<file path="src/rtl/ex_wb_stage.sv">
// Execute-to-writeback pipeline register: latches the ALU result for register-file
// writeback, owns the Z/C flags, drives WB->EX forwarding and counts retired instructions.
module ex_wb_stage #(
  parameter int DATA_W  = 16,
  parameter int RADDR_W = 3,
  parameter int R0_ZERO = 1,
  parameter int CNT_W   = 16
) (
  input  logic               clk,
  input  logic               rst,
  input  logic               stall,
  input  logic               flush,
  input  logic               ex_valid,
  input  logic [RADDR_W-1:0] ex_rd,
  input  logic               ex_reg_we,
  input  logic               ex_flag_we,
  input  logic [RADDR_W-1:0] ex_rs1,
  input  logic [RADDR_W-1:0] ex_rs2,
  input  logic [DATA_W-1:0]  alu_result,
  input  logic               alu_zero,
  input  logic               alu_carry_out,
  output logic               alu_carry_in,
  output logic               wb_valid,
  output logic               wb_we,
  output logic [RADDR_W-1:0] wb_rd,
  output logic [DATA_W-1:0]  wb_data,
  output logic               flag_z,
  output logic               flag_c,
  output logic               fwd_rs1,
  output logic               fwd_rs2,
  output logic [CNT_W-1:0]   retired
);

  // Handshake: the EX instruction is taken on a rising edge only when ex_valid is high
  // and neither stall nor flush is high; otherwise a bubble enters WB and upstream must
  // hold the instruction for as long as stall stays high (flush simply drops it).
  logic acc;
  logic rd_is_r0;

  logic               wb_valid_q, wb_valid_d;
  logic               wb_we_q,    wb_we_d;
  logic [RADDR_W-1:0] wb_rd_q,    wb_rd_d;
  logic [DATA_W-1:0]  wb_data_q,  wb_data_d;
  logic               flag_z_q,   flag_z_d;
  logic               flag_c_q,   flag_c_d;
  logic [CNT_W-1:0]   retired_q,  retired_d;

  assign acc      = ex_valid & ~stall & ~flush;
  assign rd_is_r0 = (R0_ZERO != 0) && (ex_rd == '0);

  always_comb begin
    wb_valid_d = acc;
    wb_we_d    = acc & ex_reg_we & ~rd_is_r0;
    wb_rd_d    = wb_rd_q;
    wb_data_d  = wb_data_q;
    flag_z_d   = flag_z_q;
    flag_c_d   = flag_c_q;
    retired_d  = retired_q;
    if (acc) begin
      wb_rd_d   = ex_rd;
      wb_data_d = alu_result;
      retired_d = retired_q + CNT_W'(1);
      if (ex_flag_we) begin
        flag_z_d = alu_zero;
        flag_c_d = alu_carry_out;
      end
    end
  end

  always_ff @(posedge clk or posedge rst) begin
    if (rst) begin
      wb_valid_q <= 1'b0;
      wb_we_q    <= 1'b0;
      wb_rd_q    <= '0;
      wb_data_q  <= '0;
      flag_z_q   <= 1'b0;
      flag_c_q   <= 1'b0;
      retired_q  <= '0;
    end else begin
      wb_valid_q <= wb_valid_d;
      wb_we_q    <= wb_we_d;
      wb_rd_q    <= wb_rd_d;
      wb_data_q  <= wb_data_d;
      flag_z_q   <= flag_z_d;
      flag_c_q   <= flag_c_d;
      retired_q  <= retired_d;
    end
  end

  assign wb_valid     = wb_valid_q;
  assign wb_we        = wb_we_q;
  assign wb_rd        = wb_rd_q;
  assign wb_data      = wb_data_q;
  assign flag_z       = flag_z_q;
  assign flag_c       = flag_c_q;
  assign alu_carry_in = flag_c_q;
  assign retired      = retired_q;

  // wb_we is already clear for r0, so r0 never forwards.
  assign fwd_rs1 = wb_we_q & (wb_rd_q == ex_rs1);
  assign fwd_rs2 = wb_we_q & (wb_rd_q == ex_rs2);

endmodule

</file>
<file path="config.mk">
export PLATFORM = ihp-sg13g2
export DESIGN_NAME = ex_wb_stage
export DESIGN_NICKNAME = d
export VERILOG_FILES = /design/src/rtl/ex_wb_stage.sv
export SDC_FILE = /design/constraint.sdc
export NUM_CORES = 1
export LEC_CHECK = 0
export BUFFER_PORTS_ARGS = -buffer_cell sg13g2_buf_2
export CORE_MARGIN = 22
export CORE_UTILIZATION = 43
export CTS_CLUSTER_DIAMETER = 40
export DETAILED_ROUTE_END_ITERATION = 10
export HOLD_SLACK_MARGIN = 0.15
export PLACE_DENSITY = 0.83
export REMOVE_ABC_BUFFERS = 1
export SLEW_MARGIN = 10
export SYNTH_ARGS = -nofsm -noshare
export SYNTH_HDL_FRONTEND = slang
export SYNTH_SLANG_ARGS = --single-unit
</file>
<file path="constraint.sdc">
create_clock -name clk -period 1.09 [get_ports clk]
set_input_delay 0.218 -clock clk [delete_from_list [all_inputs] [get_ports clk]]
set_output_delay 0.218 -clock clk [all_outputs]
set_load 0.02 [all_outputs]
</file>
==> results of run 1 <==
how the worst max path moves through the flow:
stage / start / end / slack [ps] / depth (start not counted)
after global placement: ex_valid / retired[7] / 60 / 7
after CTS: wb_rd[0] / fwd_rs1 / 10 / 3
after floorplan: stall / alu_carry_in / -90 / 5
after detailed placement: ex_valid / retired[7] / 20 / 7
final: wb_rd[0] / fwd_rs1 / 60 / 3
after global routing: wb_rd[0] / fwd_rs1 / 0.4 / 3
cell usage in the layout (no fill, tap or decap):
cell / n
dfrbpq_1: 36
and4_1: 4
nand4_1: 3
mux2_1: 21
dfrbpq_2: 3
and3_2: 1
dlygate4sd3_1: 1
and4_2: 2
nand2_1: 7
xnor2_1: 20
nor2_2: 1
inv_1: 4
buf_8: 3
xor2_1: 2
buf_2: 78
and2_1: 2
buf_1: 15
nand3_1: 5
buf_4: 10
nor3_1: 2
metrics by stage:
step           setup TNS (ps)  cells  area, µm²
2_1_floorplan            -882    112       2900
3_3_place_gp                0    207       3780
3_5_place_dp                0    207       3780
4_1_cts                     0    218       3930
5_1_grt                     0    220       3970
6_report                    0    220       3970
worst reg2reg max path, delay by kind of cell (launching register included):
| kind | cells | stage delay (ps) |
|---|---|---|
| buffers and inverters | 2 | 170 |
| xor gates and xnor gates | 1 | 90 |
| and+or+nand+nor | 3 | 420 |
| DFF | 1 | 190 |
cell type report:
type	instances	area (µm²)	share of cell area
clock buffers	9	131	0.0329
repair buffers	98	918	0.231
flip-flops and latches	39	1920	0.483
multi-input cells	70	980	0.247
clock inverters	1	5.44	0.00137
inverters	3	16.3	0.00412
registers in the layout (all words and copies together), names as in the netlist:
register and cells:
wb_valid 1, alu_carry_in 1, retired 16, wb_data 16, wb_rd 3, wb_we 1, flag_z 1
logic make-up after synthesis:
family                 Yosys count  share of synthesized area
XOR/XNOR                        22                      0.108
buffers and inverters            7                     0.0221
flip-flops                      39                      0.647
multiplexers                    21                      0.129
AND/OR/NAND/NOR                 27                     0.0940
layer usage:
| metal | global-route usage | share of wire | vias to the layer above |
|---|---|---|---|
| Metal5 | 0 | 0 | - |
| Metal1 | - | - | 639 |
| Metal2 | 0.123 | 0.51 | 466 |
| Metal4 | 0 | 0.0034 | 0 |
| Metal3 | 0.0908 | 0.49 | 2 |
repair_timing:
action                                  CTS  global route
endpoints found under the setup margin    0             5
hold buffers                              1             0
endpoints found under the hold margin     1             0
resized for setup                         0             5
setup buffers                             0             2
report_power, final:
group / internal [mW] / switching, mW
clock network: 0.305 / 0.303
logic: 0.310 / 0.329
registers: 2.22 / 0.0766
==> impl_metrics.json, run 1 <==
{
  "drv_slew": 0,
  "max_stage_delay_ps": 210,
  "cts_tree": "built",
  "crit_path_start_kind": "flip-flop",
  "portBuffers": 75,
  "syn_area_per_cell_um2": 25.5,
  "grt_setup_unrepaired": "false",
  "r2r_cells": 6,
  "endpoint_kind": "primary output",
  "reg2reg_from": "retired[4]",
  "setup_viol": 0,
  "powerDensity_mw_per_mm2": 895,
  "total_power_mw": 3.55,
  "synth.distinct_cells": 17,
  "fin_crit_sh": 0.945,
  "routed_wl_um": 5910,
  "start_util": 0.451,
  "clk_latency_ps": 230,
  "h-tree-depth": 3,
  "drtIter0Drc": 44,
  "finalCoreUtilization": 0.605,
  "wl_metal4_um": 20,
  "io-pin-count": 76,
  "tap_cells": 0,
  "hold_violations": 0,
  "track_usage": 0.0526,
  "worstHoldPathCells": 2,
  "core_area_mm2": 0.00655,
  "cp_max_fo": 4,
  "wl_metal2_um": 3000,
  "fin_ws_ps": 60.2,
  "netlist_instances": 116,
  "drt-vias-per-instance": 5.03,
  "die_w_um": 127,
  "cts.clk_slew.worst_paths_ps": 40,
  "grt_pass1_wl_um": 8760,
  "die-area_mm2": 0.0161,
  "hold_end": "wb_data[9]",
  "antenna_found_initial": 0,
  "crit_family": "flip-flops",
  "cts-buffers-inserted": 9,
  "fillers": 334,
  "fin_nets": 255,
  "synth_area_leaders": "dfrbpq_1 (65%), mux2_1 (13%), xnor2_1 (9.8%), and4_1 (2.5%), nand2_1 (1.7%)",
  "dp_slack_ps": 19.4,
  "cts_max_path_buffers": 2,
  "ys_top_cells_by_count": "dfrbpq_1 (39), mux2_1 (21), xnor2_1 (20)",
  "globalplace.congestion": 0.586,
  "wl_per_cell_um": 26.9,
  "yosysWarnings": 1,
  "slew_headroom": 0.918,
  "cp.arrival_ps": 810,
  "syn2layout_area_growth_pct": 34.3,
  "min-delay-path-class": "in2reg",
  "yosysMostFrequentCell": "dfrbpq_1",
  "overflow": 0,
  "syn_area_mm2": 0.00295,
  "antennaDiodeCount": 0,
  "p_leak_nw": 189,
  "crit_slowest_cell": "dfrbpq_2",
  "status": "finished, final reports clean",
  "dr.pass1.iters": 2,
  "ys_seq_area_frac": 0.647,
  "synth_top_area_cell": "dfrbpq_1",
  "ys_ff_latch": 39,
  "fmax_mhz": 971,
  "r2r_end": "retired[7]",
  "yosysTopAreaCellShare": 0.647,
  "crit_buf_inv": 1,
  "holdCritStartpoint": "alu_result[9]",
  "critPathKind": "reg2out",
  "ant_nets": 0,
  "min_period_ps": 1030,
  "die_h_um": 127,
  "r2r_slack_ps": 100,
  "grt_pass1_vias": 1289,
  "place_hpwl_um": 4940,
  "maxCapViolations": 0,
  "num_vias": 1107,
  "cp_cell_sequence": "xnor2_1 > and4_1 > buf_2",
  "vdd_drop_max_uv": 4980,
  "grt_start_max_net_pins": 9,
  "skew_ps": 4.24,
  "tightest_slew_ps": 205,
  "cts_root_buffer": "buf_4",
  "layout-drive-gt1-share": 0.445,
  "worst_ep_required_time_ps": 870,
  "whs_ps": 180,
  "rows": 21,
  "drv_fanout": 0,
  "yosys_most_used_dff": "dfrbpq_1",
  "cts_sinks": 39,
  "metal3_length_um": 2890,
  "drcViolationCount": 0
}
Power figures use the tool's default switching activity.
==> run 2, diff against run 1 <==
--- a/config.mk
+++ b/config.mk
@@ -6,6 +6,7 @@
 export NUM_CORES = 1
 export LEC_CHECK = 0
 export BUFFER_PORTS_ARGS = -buffer_cell sg13g2_buf_2
+export CORE_ASPECT_RATIO = 1.4
 export CORE_MARGIN = 22
 export CORE_UTILIZATION = 43
 export CTS_CLUSTER_DIAMETER = 40
==> run 2 against run 1 <==
  * Combinational power shrank 0.8%
  * Core utilization shrank 0.47 points
  * Clock skew up 0.58 ps
  * Largest power group unchanged
==> impl_metrics.json, run 2 (synthesis gave the netlist of run 1 again) <==
{
  "place_hpwl_um": 5140,
  "grt_pass1_vias": 1310,
  "core_area_mm2": 0.00658,
  "tightest_slew_ps": 200,
  "cts_sinks": 39,
  "endpoint_kind": "flip-flop",
  "ff_latch_area_mm2": 0.00192,
  "holdCritStartpoint": "alu_zero",
  "slew_headroom": 0.920,
  "fin_cells": 218,
  "status": "finished, final reports clean",
  "drv_fanout": 0,
  "min-delay-path-class": "in2reg",
  "overflow": 0,
  "final_area_mm2": 0.00395,
  "layout-drive-gt1-share": 0.445,
  "clk_latency_ps": 220,
  "h-tree-depth": 3,
  "hold_violations": 0,
  "finalCoreUtilization": 0.601,
  "crit_buf_inv": 0,
  "cts-buffers-inserted": 9,
  "antennaDiodeCount": 0,
  "routed_wl_um": 6240,
  "ant_nets": 0,
  "cts_tree": "built",
  "crit_path_start_kind": "flip-flop",
  "final_cell_mix": "buf_2 (77), dfrbpq_1 (36), mux2_1 (21)",
  "min_period_ps": 1030,
  "critPathKind": "reg2reg",
  "r2r_cells": 4,
  "grt_pass1_wl_um": 9130,
  "crit_family": "simple AND/OR/NAND/NOR gates",
  "drt-vias-per-instance": 5.42,
  "r2r_end": "retired[11]",
  "grt_setup_unrepaired": "false",
  "globalplace.congestion": 0.546,
  "dr.pass1.iters": 4,
  "r2r_slack_ps": 60,
  "portBuffers": 75,
  "syn2layout_area_growth_pct": 33.7,
  "p_int_mw": 2.84,
  "cp_max_fo": 8,
  "whs_ps": 182,
  "worstHoldPathCells": 2,
  "p_sw_mw": 0.716,
  "dpl.cell_count": 206,
  "final_common_cell": "buf_2",
  "drv_slew": 0,
  "antenna_found_initial": 0,
  "p_leak_nw": 190,
  "die-area_mm2": 0.0162,
  "die_h_um": 142,
  "reg2reg_from": "retired[4]",
  "crit_slowest_cell": "and4_2",
  "fillers": 346,
  "io-pin-count": 76,
  "cts_max_path_buffers": 2,
  "setup_viol": 0,
  "p_comb_frac": 0.178,
  "drtIter0Drc": 46,
  "hold_end": "flag_z",
  "track_usage": 0.0561,
  "drcViolationCount": 0,
  "powerDensity_mw_per_mm2": 900,
  "num_vias": 1182,
  "start_util": 0.449,
  "p_seq_frac": 0.650,
  "fmax_mhz": 973,
  "wl_per_cell_um": 28.6,
  "wl_metal4_um": 48,
  "skew_ps": 4.83,
  "vdd_drop_max_uv": 6130,
  "cp_cell_sequence": "and4_1 > and4_2 > nand4_1 > xnor2_1",
  "dpl-instance-area_mm2": 0.00378,
  "tap_cells": 0,
  "cts.clk_slew.worst_paths_ps": 40,
  "worst_ep_required_time_ps": 1200,
  "wl_metal2_um": 3430,
  "cts_root_buffer": "buf_4",
  "die_w_um": 114,
  "grt_start_max_net_pins": 9,
  "maxCapViolations": 0,
  "cp.arrival_ps": 1140,
  "fin_nets": 253,
  "max_stage_delay_ps": 260,
  "fin_crit_sh": 0.943,
  "metal3_length_um": 2760,
  "multiInputGateArea_um2": 980,
  "rows": 25,
  "clkPwrFrac": 0.172,
  "switching_share": 0.201
}
==> run 2: layer usage <==
| metal | vias to the layer above | global-route usage | part of all wire |
|---|---|---|---|
| Metal5 | - | 0 | 0 |
| Metal4 | 0 | 0 | 0.0077 |
| Metal3 | 10 | 0.0878 | 0.44 |
| Metal2 | 537 | 0.143 | 0.55 |
| Metal1 | 635 | - | - |
==> run 2: what timing repair did <==
action | CTS | global route
endpoints found under the hold margin | 1 | 0
setup buffers | 0 | 1
resized for setup | 0 | 4
setup endpoints to repair | 0 | 6
hold buffers | 1 | 0
==> run 2: layout make-up <==
type,count,area share
clock buffer,9,0.0331
clock inverter,1,0.00138
inverter,3,0.00413
multi-input combinational,70,0.248
sequential,39,0.485
timing repair buffer,96,0.228
==> run 2: worst register-to-register path: cells and delay by family (launching register included) <==
kind,cells,stage delay [ps]
and+or+nand+nor,3,600
DFF,1,190
xor gates and xnor gates,1,120
==> run 2: metrics by stage <==
stage	worst slack [ps]	power, mW	setup TNS (ps)
2_1_floorplan	-90.7	2.64	-882
3_3_place_gp	45.9	2.95	0
3_5_place_dp	-2.63	2.97	-2.63
4_1_cts	12.1	3.58	0
5_1_grt	1.34	3.69	0
6_report	62.6	3.55	0
==> run 2: worst max path at each step <==
stage          cells after the start            to       start  slack (ps)
2_1_floorplan                      5  alu_carry_in       stall         -90
3_3_place_gp                       6    retired[7]       stall          50
3_5_place_dp                       5   retired[14]    ex_valid          -3
4_1_cts                            3       fwd_rs2    wb_rd[0]          10
5_1_grt                            3       fwd_rs2    wb_rd[2]           1
6_report                           4   retired[11]  retired[4]          60
==> run 2: power by group through the flow <==
stage                     Sequential (mW)  Combinational [mW]  Clock [mW]
final                                2.31               0.634       0.611
after global routing                 2.33               0.686       0.674
after CTS                            2.31               0.644       0.622
after detailed placement             2.33               0.640           0
after global placement               2.32               0.628           0
after floorplan                      2.47               0.166           0
==> run 3, diff against run 2 <==
--- a/config.mk
+++ b/config.mk
@@ -6,8 +6,6 @@
 export NUM_CORES = 1
 export LEC_CHECK = 0
 export BUFFER_PORTS_ARGS = -buffer_cell sg13g2_buf_2
-export CORE_ASPECT_RATIO = 1.4
-export CORE_MARGIN = 22
 export CORE_UTILIZATION = 43
 export CTS_CLUSTER_DIAMETER = 40
 export DETAILED_ROUTE_END_ITERATION = 10
==> run 3 against run 2 <==
  * Power is 0.96% lower
  * Worst setup slack worse by 18 ps
  * Flip-flop and latch count stayed put
  * First-iteration DRC count is 22% lower
  * Routed wire length is 12% lower
  * Sequential power hardly changed
  * Highest routed layer unchanged
==> impl_metrics.json, run 3 (synthesis gave the netlist of run 1 again) <==
{
  "grt_setup_unrepaired": "false",
  "grt_pass1_wl_um": 8450,
  "skew_ps": 2.99,
  "dpl.cell_count": 205,
  "fin_nets": 251,
  "fin_crit_sh": 0.959,
  "start_util": 0.451,
  "p_comb_frac": 0.176,
  "final_cell_mix": "buf_2 (76), dfrbpq_1 (38), mux2_1 (21)",
  "portBuffers": 75,
  "globalplace.congestion": 0.577,
  "dp_slack_ps": 37.2,
  "vdd_drop_max_uv": 5470,
  "cts_sinks": 39,
  "layout-drive-gt1-share": 0.444,
  "routed_wl_um": 5490,
  "drt-vias-per-instance": 5.15,
  "maxCapViolations": 0,
  "wl_metal4_um": 42,
  "total_power_mw": 3.52,
  "grt_pass1_vias": 1267,
  "cp_cell_sequence": "xnor2_1 > and4_1 > buf_2",
  "crit_path_start_kind": "flip-flop",
  "fin_cells": 216,
  "h-tree-depth": 3,
  "dr.pass1.iters": 4,
  "min_period_ps": 1050,
  "overflow": 0,
  "antennaDiodeCount": 0,
  "cts-buffers-inserted": 9,
  "place_hpwl_um": 4570,
  "num_vias": 1112,
  "p_seq_frac": 0.656,
  "cts_max_path_buffers": 2,
  "powerDensity_mw_per_mm2": 888,
  "crit_slowest_cell": "dfrbpq_1",
  "min-delay-path-class": "in2reg",
  "ant_nets": 0,
  "clk_latency_ps": 220,
  "clkPwrFrac": 0.168,
  "slew_headroom": 0.917,
  "die_w_um": 118,
  "cp_max_fo": 4,
  "endpoint_kind": "primary output",
  "p_leak_nw": 193,
  "dpl-instance-area_mm2": 0.00381,
  "cp.arrival_ps": 830,
  "track_usage": 0.0568,
  "p_int_mw": 2.84,
  "cts_root_buffer": "buf_4",
  "drcViolationCount": 0,
  "io-pin-count": 76,
  "status": "finished, final reports clean",
  "switching_share": 0.194,
  "tap_cells": 0,
  "drv_slew": 0,
  "final_common_cell": "buf_2",
  "p_sw_mw": 0.683,
  "fin_ws_ps": 44.6,
  "setup_viol": 0,
  "die-area_mm2": 0.0139,
  "fillers": 322,
  "cts_tree": "built",
  "final_area_mm2": 0.00396,
  "cts_setup_buffers": 0,
  "cts.clk_slew.worst_paths_ps": 40,
  "die_h_um": 118,
  "drv_fanout": 0,
  "wl_metal2_um": 2800,
  "syn2layout_area_growth_pct": 34.2,
  "fmax_mhz": 957,
  "metal3_length_um": 2650,
  "rows": 21,
  "grt_start_max_net_pins": 9,
  "critPathKind": "reg2out",
  "antenna_found_initial": 0,
  "worst_ep_required_time_ps": 870,
  "core_area_mm2": 0.00655,
  "drtIter0Drc": 36,
  "tightest_slew_ps": 207,
  "max_stage_delay_ps": 230,
  "hold_violations": 0,
  "wl_per_cell_um": 25.4
}
[run 3: cell types whose count changed in the layout (fill, tap and decap cells not counted)]
cell and change:
buf_1 -3, buf_8 +2, dfrbpq_1 +2, dfrbpq_2 -2, buf_2 -1
[run 3: final timing paths]
kind	start	to	slack, ps	cells past startpoint
worst min register to register	retired[15]	retired[15]	280	1
worst min-delay path	alu_result[13]	wb_data[13]	190	2
worst max-delay path	wb_rd[2]	fwd_rs1	40	3
worst max register to register	retired[4]	retired[9]	80	5
min in group asynchronous	rst	wb_data[10]	370	2
max in group asynchronous	rst	wb_data[0]	480	4
[run 3: critical path: cells and delay by family, from the launching register on]
| kind | cells | cell delay, ps |
|---|---|---|
| DFF | 1 | 230 |
| and+or+nand+nor | 1 | 170 |
| xor gates and xnor gates | 1 | 110 |
| buffers and inverters | 1 | 100 |
[run 3: stage by stage]
stage                     hold slack [ps]  utilization  setup TNS [ps]
after floorplan                       306            -            -882
after global placement                269        0.581               0
after detailed placement              280        0.581               0
after CTS                             178        0.604               0
after global routing                  168        0.605               0
final                                 190        0.605               0
[run 3: power groups by stage]
stage                     Clock (mW)  Sequential (mW)  Combinational [mW]
after floorplan                    0             2.47               0.166
after global placement             0             2.33               0.625
after detailed placement           0             2.32               0.638
after CTS                      0.615             2.31               0.636
after global routing           0.668             2.33               0.672
final                          0.591             2.31               0.621
[run 3: area by class of cell]
cell class	instances	area (µm²)	area share
inverters	3	16.3	0.00412
repair buffers	94	918	0.232
clock buffers	9	131	0.0330
multi-input cells	70	980	0.247
flip-flops and latches	39	1910	0.483
clock inverters	1	5.44	0.00137
[run 3: repair_timing]
item | 4_1_cts | 5_1_grt
resized for setup | 0 | 2
setup endpoints to repair | 0 | 6
endpoints found under the hold margin | 1 | 0
hold buffers | 1 | 0
[run 3: metal layers]
layer	share of wire	global-route usage
Metal2	0.51	0.137
Metal3	0.48	0.0949
Metal4	0.0077	0
Metal5	0	0
